--- src/rtl/cpu_dbg_pkg.sv ---
// cpu_dbg_pkg: run-control state encoding, step counter width and default timing parameters
package cpu_dbg_pkg;
  typedef enum logic [2:0] {
    RESET_HOLD = 3'd0,
    PAUSED     = 3'd1,
    STEP       = 3'd2,
    RUN_SLOW   = 3'd3,
    RUN_FAST   = 3'd4
  } run_state_t;
  localparam int STEP_W = 16;
  localparam int TICK_DIV_DEF = 50_000_000;
  localparam int DEBOUNCE_DEF = 1_000_000;
  localparam int CPU_RST_DEF = 16;
endpackage

--- src/rtl/btn_debounce.sv ---
// btn_debounce: synchronizes and debounces a raw button, emitting a one-cycle pulse on press
module btn_debounce
  import cpu_dbg_pkg::*;
#(
  parameter int DEBOUNCE_CYCLES = DEBOUNCE_DEF
) (
  input  logic clk,
  input  logic rst_n,
  input  logic btn,
  output logic press
);
  localparam int CW = $clog2(DEBOUNCE_CYCLES + 1);
  logic s1, s2, level, level_d, settle;
  logic [CW-1:0] cnt;
  assign settle = cnt == CW'(DEBOUNCE_CYCLES - 1);
  always_ff @(posedge clk or negedge rst_n) begin
    if (!rst_n) begin
      s1 <= 1'b0;
      s2 <= 1'b0;
      level <= 1'b0;
      level_d <= 1'b0;
      cnt <= '0;
      press <= 1'b0;
    end else begin
      s1 <= btn;
      s2 <= s1;
      level_d <= level;
      press <= level & ~level_d;
      cnt <= (s2 == level || settle) ? '0 : cnt + CW'(1);
      if (s2 != level && settle) level <= s2;
    end
  end
endmodule

--- src/rtl/cpu_run_control.sv ---
// cpu_run_control: drives core reset/halt for timed reset, single-step, slow run and full-speed run
module cpu_run_control
  import cpu_dbg_pkg::*;
#(
  parameter int TICK_DIV        = TICK_DIV_DEF,
  parameter int DEBOUNCE_CYCLES = DEBOUNCE_DEF,
  parameter int CPU_RST_CYCLES  = CPU_RST_DEF
) (
  input  logic              CK_REF,
  input  logic              RST_N,
  input  logic              BTN_STEP,
  input  logic              BTN_RUN,
  input  logic              SW_FAST,
  input  logic              SW_CPU_RST,
  output logic              CPU_RST_N,
  output logic              CPU_HALT,
  output logic              RUNNING,
  output logic [STEP_W-1:0] STEP_COUNT
);
  localparam int TW = $clog2(TICK_DIV);
  localparam int HW = $clog2(CPU_RST_CYCLES + 1);
  run_state_t state, nxt;
  logic step_press, run_press, tick_end, hold_done, nxt_halt;
  logic [1:0] fast_s, rst_s;
  logic [TW-1:0] tick;
  logic [HW-1:0] hold;
  btn_debounce #(.DEBOUNCE_CYCLES(DEBOUNCE_CYCLES)) u_step (
    .clk(CK_REF), .rst_n(RST_N), .btn(BTN_STEP), .press(step_press)
  );
  btn_debounce #(.DEBOUNCE_CYCLES(DEBOUNCE_CYCLES)) u_run (
    .clk(CK_REF), .rst_n(RST_N), .btn(BTN_RUN), .press(run_press)
  );
  assign tick_end = tick == TW'(TICK_DIV - 1);
  assign hold_done = hold == HW'(CPU_RST_CYCLES);
  always_comb begin
    nxt = state;
    if (rst_s[1]) nxt = RESET_HOLD;
    else begin
      case (state)
        RESET_HOLD: nxt = hold_done ? PAUSED : RESET_HOLD;
        PAUSED:     nxt = run_press ? (fast_s[1] ? RUN_FAST : RUN_SLOW) : step_press ? STEP : PAUSED;
        STEP:       nxt = PAUSED;
        RUN_SLOW:   nxt = run_press ? PAUSED : fast_s[1] ? RUN_FAST : RUN_SLOW;
        RUN_FAST:   nxt = run_press ? PAUSED : fast_s[1] ? RUN_FAST : RUN_SLOW;
        default:    nxt = RESET_HOLD;
      endcase
    end
    nxt_halt = !(nxt == STEP || nxt == RUN_FAST || (nxt == RUN_SLOW && state == RUN_SLOW && tick_end));
  end
  always_ff @(posedge CK_REF or negedge RST_N) begin
    if (!RST_N) begin
      state <= RESET_HOLD;
      fast_s <= '0;
      rst_s <= '0;
      tick <= '0;
      hold <= '0;
      CPU_RST_N <= 1'b0;
      CPU_HALT <= 1'b1;
      RUNNING <= 1'b0;
      STEP_COUNT <= '0;
    end else begin
      state <= nxt;
      fast_s <= {fast_s[0], SW_FAST};
      rst_s <= {rst_s[0], SW_CPU_RST};
      tick <= (state == RUN_SLOW && nxt == RUN_SLOW && !tick_end) ? tick + TW'(1) : '0;
      hold <= (state == RESET_HOLD && nxt == RESET_HOLD && !rst_s[1]) ? hold + HW'(1) : '0;
      CPU_RST_N <= nxt != RESET_HOLD;
      CPU_HALT <= nxt_halt;
      RUNNING <= nxt == RUN_SLOW || nxt == RUN_FAST;
      STEP_COUNT <= nxt == RESET_HOLD ? '0 : STEP_COUNT + STEP_W'(!nxt_halt);
    end
  end
endmodule

--- config.mk ---
export PLATFORM = ihp-sg13g2
export DESIGN_NAME = cpu_run_control
export DESIGN_NICKNAME = d
export VERILOG_FILES = /design/src/rtl/cpu_dbg_pkg.sv /design/src/rtl/btn_debounce.sv /design/src/rtl/cpu_run_control.sv
export SDC_FILE = /design/constraint.sdc
export NUM_CORES = 1
export LEC_CHECK = 0
export BUFFER_PORTS_ARGS = -buffer_cell sg13g2_buf_2
export CORE_MARGIN = 20
export CORE_UTILIZATION = 65
export DETAILED_ROUTE_END_ITERATION = 10
export PLACE_DENSITY = 0.88
export SYNTH_ARGS = -nofsm -noshare
export SYNTH_HDL_FRONTEND = slang
export SYNTH_SLANG_ARGS = --single-unit
--- constraint.sdc ---
create_clock -name CK_REF -period 4.1 [get_ports CK_REF]
set_input_delay 0.41 -clock CK_REF [delete_from_list [all_inputs] [get_ports CK_REF]]
set_output_delay 0.41 -clock CK_REF [all_outputs]
set_load 0.02 [all_outputs]
==> results.tsv, run 1 <==
metric	value	unit
outcome	finished with violations	
violations	max-fanout violations	
wl_metal3	4790	µm
fin_crit_sh	45.4	%
critPathKind	flop to flop	
synth_cells	499	
critPathCaptureType	flop	
seq_area_frac_synth	57.0	%
htreeDepth	4	
hold_slack	0.163	ns
hp-start	BTN_RUN	
coreArea	0.0134	mm²
ys_ff_latch	107	
cts_tree	done	
vias_per_cell	6.23	
clk_pin_slew	0.04	ns
totalWireLength	11900	µm
slew_headroom	84.4	%
ys.flop_type	dfrbpq_1	
die_y	159	µm
synth.area.top_cells	dfrbpq_1 (57%), nor2_1 (7.7%), xor2_1 (6.2%), xnor2_1 (5.0%), nand3_1 (2.9%)	
die_w	159	µm
syn-num-nets	505	
cp-start-kind	flop	
grt_overflow	0	
num-fill-cells	542	
drv_fanout	1	
drtIter0Drc	218	
hold_viol	0	
cts_sinks	107	
dieArea	0.0253	mm²
placementRows	30	
ios	25	
tightest_slew	0.391	ns
yosys.area_share.simple	22.8	%
layout_commonest_cell	dfrbpq_1	
setup_viol	0	
synth_compound_area_share	2.76	%
cts_root_buf	buf_4	
synth_comb_area_leader	simple AND/OR/NAND/NOR gates	
num_antenna_cells	0	
hold_path_class	input port to flop	
initial_core_util	68.4	%
rsz0062_at_grt	no	
wl_per_cell	21.7	µm
cts_resized	0	
synth_area_leader_cell	dfrbpq_1	
layout-area-overhead-vs-synth	6.51	%
regArea	0.00524	mm²
ant_nets	0	
vias	3410	
fin_nets	550	
grt_pass1_wl	20200	µm
synth.distinct_cells	32	
ff2ff_path_depth	8	
clk_latency	0.33	ns
remaining_drc_errors	0	
synth_top_area_share	57.0	%
clock.fmax	538	MHz
leakage	287	nW
metal2_length	6840	µm
cts_buffer_depth	2	
first_pass_iters	4	
slew_viol_final	0	
metal4_length	251	µm
multiInputGateArea	0.00362	mm²
drive_gt1_share	8.04	%
hold_buffers	0	
skew	0.00558	ns
gp_congestion	0.487	
cp.arrival	2.07	ns
cts_setup_buffers	0	
final_cell_mix	dfrbpq_1 (107), nor2_1 (97), xor2_1 (39), xnor2_1 (32), nand3_1 (29)	
setup_tns	0	ns
grt_usage	6.59	%
ir_drop	2.34	mV
io_buffers	24	
rr_startpoint	tick[14]	
avgSynthCellArea	18.4	µm²
synth_mux_area_share	2.56	%
min_to	u_run.s1	
synth_area	0.00920	mm²
r2r_setup_slack	2.24	ns
grt_max_degree	17	
finalPower	0.00199	W
antenna_found_initial	0	
layout_min_cycle_time	1.86	ns
synth_xor_area_share	11.2	%
r2r_end	STEP_COUNT[4]	
numCtsBuffers	17	
ys_warn_count	1	
grt_pass1_vias	3455	
p_per_area	203	mW/mm²
hold_path_depth	1	
well_tap_count	0	
dp_hpwl	8990	µm
crit_path_max_fanout	8	
drv_cap	0	
crit_required	4.31	ns
-- power breakdown --
group | switching (W) | internal, W
registers | 0.00000623 | 0.00142
logic | 0.0000211 | 0.00000939
clock network | 0.000236 | 0.000298
total | 0.000263 | 0.00173
-- layer usage --
| layer | vias up | track usage (%) | part of all wire [%] |
|---|---|---|---|
| Metal2 | 1520 | 17.6 | 58 |
| Metal5 | - | 0 | 0 |
| Metal3 | 64 | 9.72 | 40 |
| Metal4 | 0 | 0 | 2.1 |
| Metal1 | 1826 | - | - |
-- flip-flops by register name, indices dropped and copies added (netlist names), 2 cells and up --
register,flops
hold,5
state,3
rst_s,2
STEP_COUNT,16
tick,26
u_step.cnt,20
u_run.cnt,20
fast_s,2
-- per-stage QoR --
step	setup slack [ns]	area (µm²)	cells	utilization, %
final	2.24	9800	547	72.9
after global routing	2.04	9800	547	72.9
after CTS	2.24	9800	547	72.9
after detailed placement	2.26	9380	525	69.8
after global placement	2.31	9380	525	69.8
after floorplan	2.57	9200	499	-
-- worst max-delay path by stage --
stage	start	depth (start not counted)	slack, ns	endpoint
finish	tick[14]	8	2.24	STEP_COUNT[4]
global placement	tick[14]	8	2.31	STEP_COUNT[8]
CTS	tick[14]	8	2.24	STEP_COUNT[4]
floorplan	tick[0]	9	2.57	tick[25]
detailed placement	tick[14]	8	2.26	STEP_COUNT[4]
global route	u_run.press	9	2.04	STEP_COUNT[11]
-- critical path, stage by stage (launching register included) --
cell	delay, ns
dfrbpq_1	0.21
nand4_1	0.20
or4_1	0.24
nor4_2	0.19
a22oi_1	0.16
o21ai_1	0.23
buf_1	0.20
nand4_1	0.16
mux2_1	0.16
-- layout make-up --
class | instances | share of cell area [%]
Multi-Input combinational cell | 348 | 37.0
Sequential cell | 107 | 53.5
Clock buffer | 17 | 4.00
Timing Repair Buffer | 51 | 4.22
Clock inverter | 5 | 0.278
Inverter | 19 | 1.06
-- cells in the mapped netlist, types with 4 or more instances --
cell type / count
dfrbpq_1: 107
nor2_1: 97
xor2_1: 39
xnor2_1: 32
nand3_1: 29
nand2_1: 28
nand4_1: 21
inv_1: 19
buf_1: 16
nor2b_1: 14
o21ai_1: 14
mux2_1: 13
nor4_1: 8
and2_1: 7
nand3b_1: 7
and3_1: 6
a21o_1: 5
and4_1: 5
nand2b_1: 5
buf_2: 4
buf_4: 4
nor3_1: 4
-- logic make-up after synthesis --
family	Yosys count
simple gates	239
flops	107
xor+xnor	71
buf+inv	44
compound gates	25
mux	13
No activity file was read; power rests on OpenSTA's default activity.
==> run 2, diff against run 1 <==
--- a/config.mk
+++ b/config.mk
@@ -5,11 +5,12 @@
 export SDC_FILE = /design/constraint.sdc
 export NUM_CORES = 1
 export LEC_CHECK = 0
+export ABC_AREA = 1
 export BUFFER_PORTS_ARGS = -buffer_cell sg13g2_buf_2
 export CORE_MARGIN = 20
-export CORE_UTILIZATION = 65
+export CORE_UTILIZATION = 54
 export DETAILED_ROUTE_END_ITERATION = 10
-export PLACE_DENSITY = 0.88
+export PLACE_DENSITY = 0.78
 export SYNTH_ARGS = -nofsm -noshare
 export SYNTH_HDL_FRONTEND = slang
 export SYNTH_SLANG_ARGS = --single-unit
==> constraint.sdc (replaced) <==
create_clock -name CK_REF -period 1.52 [get_ports CK_REF]
set_input_delay 0.152 -clock CK_REF [delete_from_list [all_inputs] [get_ports CK_REF]]
set_output_delay 0.152 -clock CK_REF [all_outputs]
set_load 0.02 [all_outputs]
==> run 2 against run 1 <==
Compared with the run above: the flow finishes with violations (max-fanout violations, negative setup slack); global-route usage grew 3.5 points; sequential power grew to 2.7 times the previous value; first-iteration DRC count grew 32%; via count grew 44%; sequential share of layout area shrank 11 points; utilization grew 8.4 points; clock skew grew 0.0045 ns; combinational power grew to 4.1 times the previous value; sequential cell count is the same; maximum frequency shrank 16%; critical endpoint is now STEP_COUNT[13]; largest power group unchanged.
==> results.tsv, run 2 <==
metric	value	unit
synth_area	0.00856	mm²
ir_drop	9.14	mV
crit_path_max_fanout	3	
skew	0.0101	ns
top_layer_used	Metal4	
layout-area-overhead-vs-synth	44.0	%
cp.arrival	2.42	ns
gp_congestion	0.493	
remaining_drc_errors	0	
well_tap_count	0	
critPathCaptureType	flop	
cts_tree	done	
yosys.area_share.simple	31.4	%
synth.distinct_cells	24	
ys_top_cells_by_count	dfrbpq_1 (107), nor2_1 (105), inv_1 (79), nor3_1 (78), nand2_1 (51)	
cp_num_buf_inv	4	
utilization	81.3	%
drtIter0Drc	288	
grt_usage	10.1	%
drv_fanout	1	
ys_ff_latch	107	
synth.area.top_cells	dfrbpq_1 (61%), nor2_1 (8.9%), nor3_1 (8.3%), inv_1 (5.0%), nand2_1 (4.3%)	
seq_area_frac_synth	61.2	%
synth_compound_area_share	0.742	%
htreeDepth	4	
synth_mux_area_share	0.424	%
cp-start-kind	flop	
die_y	166	µm
antenna_found_initial	0	
grt_pass1_vias	4992	
syn-num-nets	524	
dieArea	0.0275	mm²
clk_latency	0.34	ns
layoutNonFillerInstCount	843	
layout_min_cycle_time	2.21	ns
dp.cells	690	
hold_viol	0	
slew_viol_final	0	
outcome	finished with violations	
wl_per_cell	24.1	µm
drv_cap	0	
metal4_length	1610	µm
ios	25	
drive_gt1_share	33.9	%
grt_overflow	0	
initial_core_util	56.5	%
final_cell_mix	buf_1 (225), dfrbpq_1 (97), nor2_1 (83), buf_2 (59), nor3_2 (49)	
metal2_length	12100	µm
synth_cells	518	
rsz0062_at_grt	yes	
ant_nets	0	
synth_xor_area_share	0.678	%
ys_warn_count	1	
critPathTopFamily	simple AND/OR/NAND/NOR gates	
num_antenna_cells	0	
slowest_stage	dfrbpq_1	
clk_pin_slew	0.04	ns
cp_num_cells	18	
largest_register_ffs	26	
first_pass_iters	6	
cts_sinks	107	
cts_root_buf	buf_4	
setup_viol	38	
finalWorstSetupSlack	-0.692	ns
synth_area_leader_cell	dfrbpq_1	
ys.flop_type	dfrbpq_1	
cts_buffer_depth	2	
fin_crit_sh	146	%
reg_top3	tick x26, u_run.cnt x20, u_step.cnt x20	
coreArea	0.0152	mm²
totalWireLength	20300	µm
critPathKind	flop to flop	
p_per_area	451	mW/mm²
vias	4895	
grt_pass1_wl	32300	µm
clock.fmax	452	MHz
wl_metal3	6620	µm
numCtsBuffers	17	
critPathMaxStageDelay	0.19	ns
dp_hpwl	9960	µm
avgSynthCellArea	16.5	µm²
placementRows	32	
num-fill-cells	519	
tightest_slew	0.267	ns
grt_max_degree	17	
path_common_cell	nand2_1	
synth_comb_area_leader	simple AND/OR/NAND/NOR gates	
violations	max-fanout violations, negative setup slack	
largest-register	tick	
layout_commonest_cell	buf_1	
hold_path_class	input port to asynchronous set/reset pin	
synth_top_area_share	61.2	%
fin_nets	836	
slew_headroom	89.3	%
io_buffers	24	
crit_chain	inv_1 > nand2_1 > nand2_1 > nand2_1 > nor2_2 > buf_1 > a21oi_2 > nand2_2 > nand4_1 > nor3_2 > nand4_1 > nor3_2 > nand3_1 > buf_1 > buf_8 > nor2_2 > nor2_1 > nor3_1	
ff2ff_path_depth	18	
die_w	166	µm
yosysMostFrequentCell	dfrbpq_1	
vias_per_cell	5.81	
leakage	279	nW
crit_required	1.73	ns
-- run 2: kinds of logic (layout without fill, tap and decap cells) --
kind of cell,count (synthesis),count (layout)
simple gates,313,313
flops,107,107
buf+inv,85,410
xor+xnor,4,4
compound gates,7,7
mux,2,2
-- run 2: area by class of cell --
class / count / area (µm²) / area share (%)
Multi-Input combinational cell: 326 / 3370 / 27.4
Inverter: 80 / 552 / 4.48
Sequential cell: 107 / 5260 / 42.7
Timing Repair Buffer: 298 / 2650 / 21.5
Clock buffer: 27 / 464 / 3.77
Clock inverter: 5 / 27.2 / 0.221
-- run 2: power by group --
group / internal (W) / switching, W
Clock: 0.000879 / 0.000717
Sequential: 0.00382 / 0.00000915
Combinational: 0.0000443 / 0.0000800
-- run 2: what timing repair did --
item,CTS,global route
endpoints found under the setup margin,30,77
pin swaps,52,51
cloned,0,0
resized for setup,72,127
hold endpoints to repair,4,0
hold buffers,4,0
setup buffers,200,64
-- run 2: layer usage --
metal   vias to the layer above  track usage, %
Metal4                        0            1.36
Metal3                      237            11.5
Metal2                     2288            29.8
Metal5                        -               0
Metal1                     2370               -
-- run 2: worst reg2reg max path, delay by kind of cell, from the launching register on --
kind	cells	stage delay, ns
flip-flops	1	0.19
buffers and inverters	4	0.41
AND/OR/NAND/NOR	13	1.36
AO/OA/AOI/OAI	1	0.10
-- run 2: worst paths after layout --
check                      slack, ns             end         from
min reg2reg                     0.19        u_run.s2     u_run.s1
min in group CK_REF             0.19        u_run.s2     u_run.s1
max in group asynchronous       0.87   STEP_COUNT[2]        RST_N
max reg2reg                    -0.69  STEP_COUNT[13]  u_run.press
min                             0.05  u_step.cnt[11]        RST_N
max                            -0.69  STEP_COUNT[13]  u_run.press
-- run 2: per-stage QoR --
stage / total power (W) / hold slack (ns) / cell area [µm²] / worst slack [ns] / setup TNS, ns
floorplan: 0.00390 / 0.184 / 8690 / -0.463 / -4.92
global placement: 0.00397 / 0.185 / 9990 / -0.374 / -4.63
detailed placement: 0.00397 / 0.184 / 9990 / -0.520 / -7.48
CTS: 0.00553 / 0.0381 / 12200 / -0.496 / -13.79
global route: 0.00569 / 0.0116 / 12300 / -0.860 / -19.33
finish: 0.00555 / 0.0478 / 12300 / -0.692 / -12.73
==> run 3, diff against run 2 <==
--- a/config.mk
+++ b/config.mk
@@ -7,10 +7,11 @@
 export LEC_CHECK = 0
 export ABC_AREA = 1
 export BUFFER_PORTS_ARGS = -buffer_cell sg13g2_buf_2
-export CORE_MARGIN = 20
+export CORE_MARGIN = 35
 export CORE_UTILIZATION = 54
 export DETAILED_ROUTE_END_ITERATION = 10
-export PLACE_DENSITY = 0.78
+export PLACE_DENSITY = 0.85
+export RECOVER_POWER = 50
 export SYNTH_ARGS = -nofsm -noshare
 export SYNTH_HDL_FRONTEND = slang
 export SYNTH_SLANG_ARGS = --single-unit
==> run 3 against run 2 <==
Compared with the run above: the run still ends with max-fanout violations, negative setup slack unresolved; first-iteration DRC count increased by 24%; utilization decreased by 2.3 points; combinational power increased by 5%; sequential power about the same; via count increased by 6.6%; clock power about the same; die area increased by 39%; worst hold slack improved by 0.15 ns; maximum frequency decreased by 4.8%; setup slack got worse by 0.11 ns.
==> results.tsv, run 3 (synthesis gave the netlist of run 2 again) <==
metric	value	unit
coreArea	0.0152	mm²
placed_area	0.00995	mm²
grt_overflow	0	
path_common_cell	nand2_2	
largest_register_ffs	26	
setup_viol	46	
hold_path_class	flop to flop	
crit_chain	inv_2 > nor3_2 > nand2_2 > nor2b_2 > nand2_2 > nor2_2 > nand2_2 > nor2b_2 > nand2_2 > nor2b_2 > nand3_1 > nor2b_2 > nand2_2 > nor2_2 > nand2_2 > nor2_2 > nand3_1 > nor2b_2 > nand2_2 > nor2b_2 > buf_1 > o21ai_1 > a21oi_1	
rr_startpoint	tick[2]	
utilization	79.0	%
vias	5216	
tightest_slew	0.298	ns
dieArea	0.0384	mm²
violations	max-fanout violations, negative setup slack	
drtIter0Drc	356	
largest-register	tick	
r2r_setup_slack	-0.80	ns
reg_top3	tick x26, u_run.cnt x20, u_step.cnt x20	
cts_root_buf	buf_4	
fin_nets	821	
multiInputGateArea	0.00334	mm²
min_to	fast_s[1]	
cp-start-kind	flop	
ir_drop	7.99	mV
antenna_found_initial	0	
dp_hpwl	10900	µm
grt_pass1_vias	4807	
fin_crit_sh	153	%
cts_buffer_depth	2	
drv_fanout	1	
crit_path_max_fanout	5	
hold_viol	0	
hold_path_depth	0	
grt_max_degree	17	
cts_tree	done	
clk_pin_slew	0.04	ns
p_per_area	465	mW/mm²
leakage	299	nW
grt_usage	6.96	%
critPathMaxStageDelay	0.20	ns
finalWorstSetupSlack	-0.804	ns
io_buffers	24	
ios	25	
layout_commonest_cell	buf_1	
clock.fmax	430	MHz
slew_viol_final	0	
slowest_stage	dfrbpq_2	
num-fill-cells	532	
hp-start	fast_s[0]	
finalPower	0.00559	W
cp.arrival	2.55	ns
rsz0062_at_grt	yes	
well_tap_count	0	
critPathCaptureType	flop	
initial_core_util	56.3	%
grt_pass1_wl	31800	µm
first_pass_iters	5	
remaining_drc_errors	0	
crit_required	1.75	ns
wl_per_cell	28.1	µm
gp_congestion	0.504	
drv_cap	0	
slew_headroom	88.1	%
htreeDepth	4	
die_y	196	µm
outcome	finished with violations	
layout-area-overhead-vs-synth	40.5	%
numCtsBuffers	17	
clk_latency	0.35	ns
die_w	196	µm
critPathKind	flop to flop	
placementRows	32	
layout_min_cycle_time	2.32	ns
num_antenna_cells	0	
r2r_end	tick[24]	
totalWireLength	23200	µm
final_cell_mix	buf_1 (224), dfrbpq_1 (98), nor2_1 (77), buf_2 (48), inv_1 (45)	
regArea	0.00526	mm²
final_cell_area	0.0120	mm²
vias_per_cell	6.31	
ant_nets	0	
dp_slack	-0.489	ns
ff2ff_path_depth	23	
drive_gt1_share	32.0	%
cts_sinks	107	
skew	0.00673	ns
## run 3: how the worst max path moves through the flow
stage,from,end,slack (ns),cells past startpoint
2_1_floorplan,tick[0],tick[25],-0.46,22
3_3_place_gp,state[2],STEP_COUNT[15],-0.35,18
3_5_place_dp,tick[2],tick[25],-0.49,22
4_1_cts,tick[0],tick[25],-0.50,22
5_1_grt,tick[2],STEP_COUNT[14],-0.93,19
6_report,tick[2],tick[24],-0.80,23
## run 3: area by class of cell
class | count | area share, %
sequential | 107 | 43.7
timing repair buffer | 283 | 20.1
inverter | 80 | 4.47
multi-input combinational | 326 | 27.8
clock inverter | 5 | 0.226
clock buffer | 25 | 3.74
## run 3: per-stage QoR
step	hold slack, ns	setup TNS, ns	instances
2_1_floorplan	0.184	-4.92	518
3_3_place_gp	0.186	-4.43	684
3_5_place_dp	0.184	-7.85	684
4_1_cts	0.114	-12.28	868
5_1_grt	0.198	-23.90	826
6_report	0.200	-17.36	826
## run 3: power breakdown
group | switching, W | total [W] | internal [W]
Clock | 0.000760 | 0.00163 | 0.000866
Sequential | 0.0000114 | 0.00383 | 0.00382
Combinational | 0.0000864 | 0.000130 | 0.0000431
## run 3: critical path: cells and delay by family, from the launching register on
family                 cells  cell delay [ns]
AND/OR/NAND/NOR           19             1.70
AO/OA/AOI/OAI              2             0.15
buffers and inverters      2             0.15
flip-flops                 1             0.20
## run 3: repair_timing
item,4_1_cts,5_1_grt
hold endpoints to repair,4,0
setup endpoints to repair,32,73
hold buffers,4,0
setup buffers,154,58
pin swaps,23,39
resized for setup,39,126
## run 3: per-layer routing
metal   global-route usage, %  up-vias  routed length [µm]
Metal1                      -     2333                   -
Metal3                   8.62      379                7720
Metal4                  0.826        0                2950
Metal2                   19.6     2504               12600
Metal5                      0        -                   0
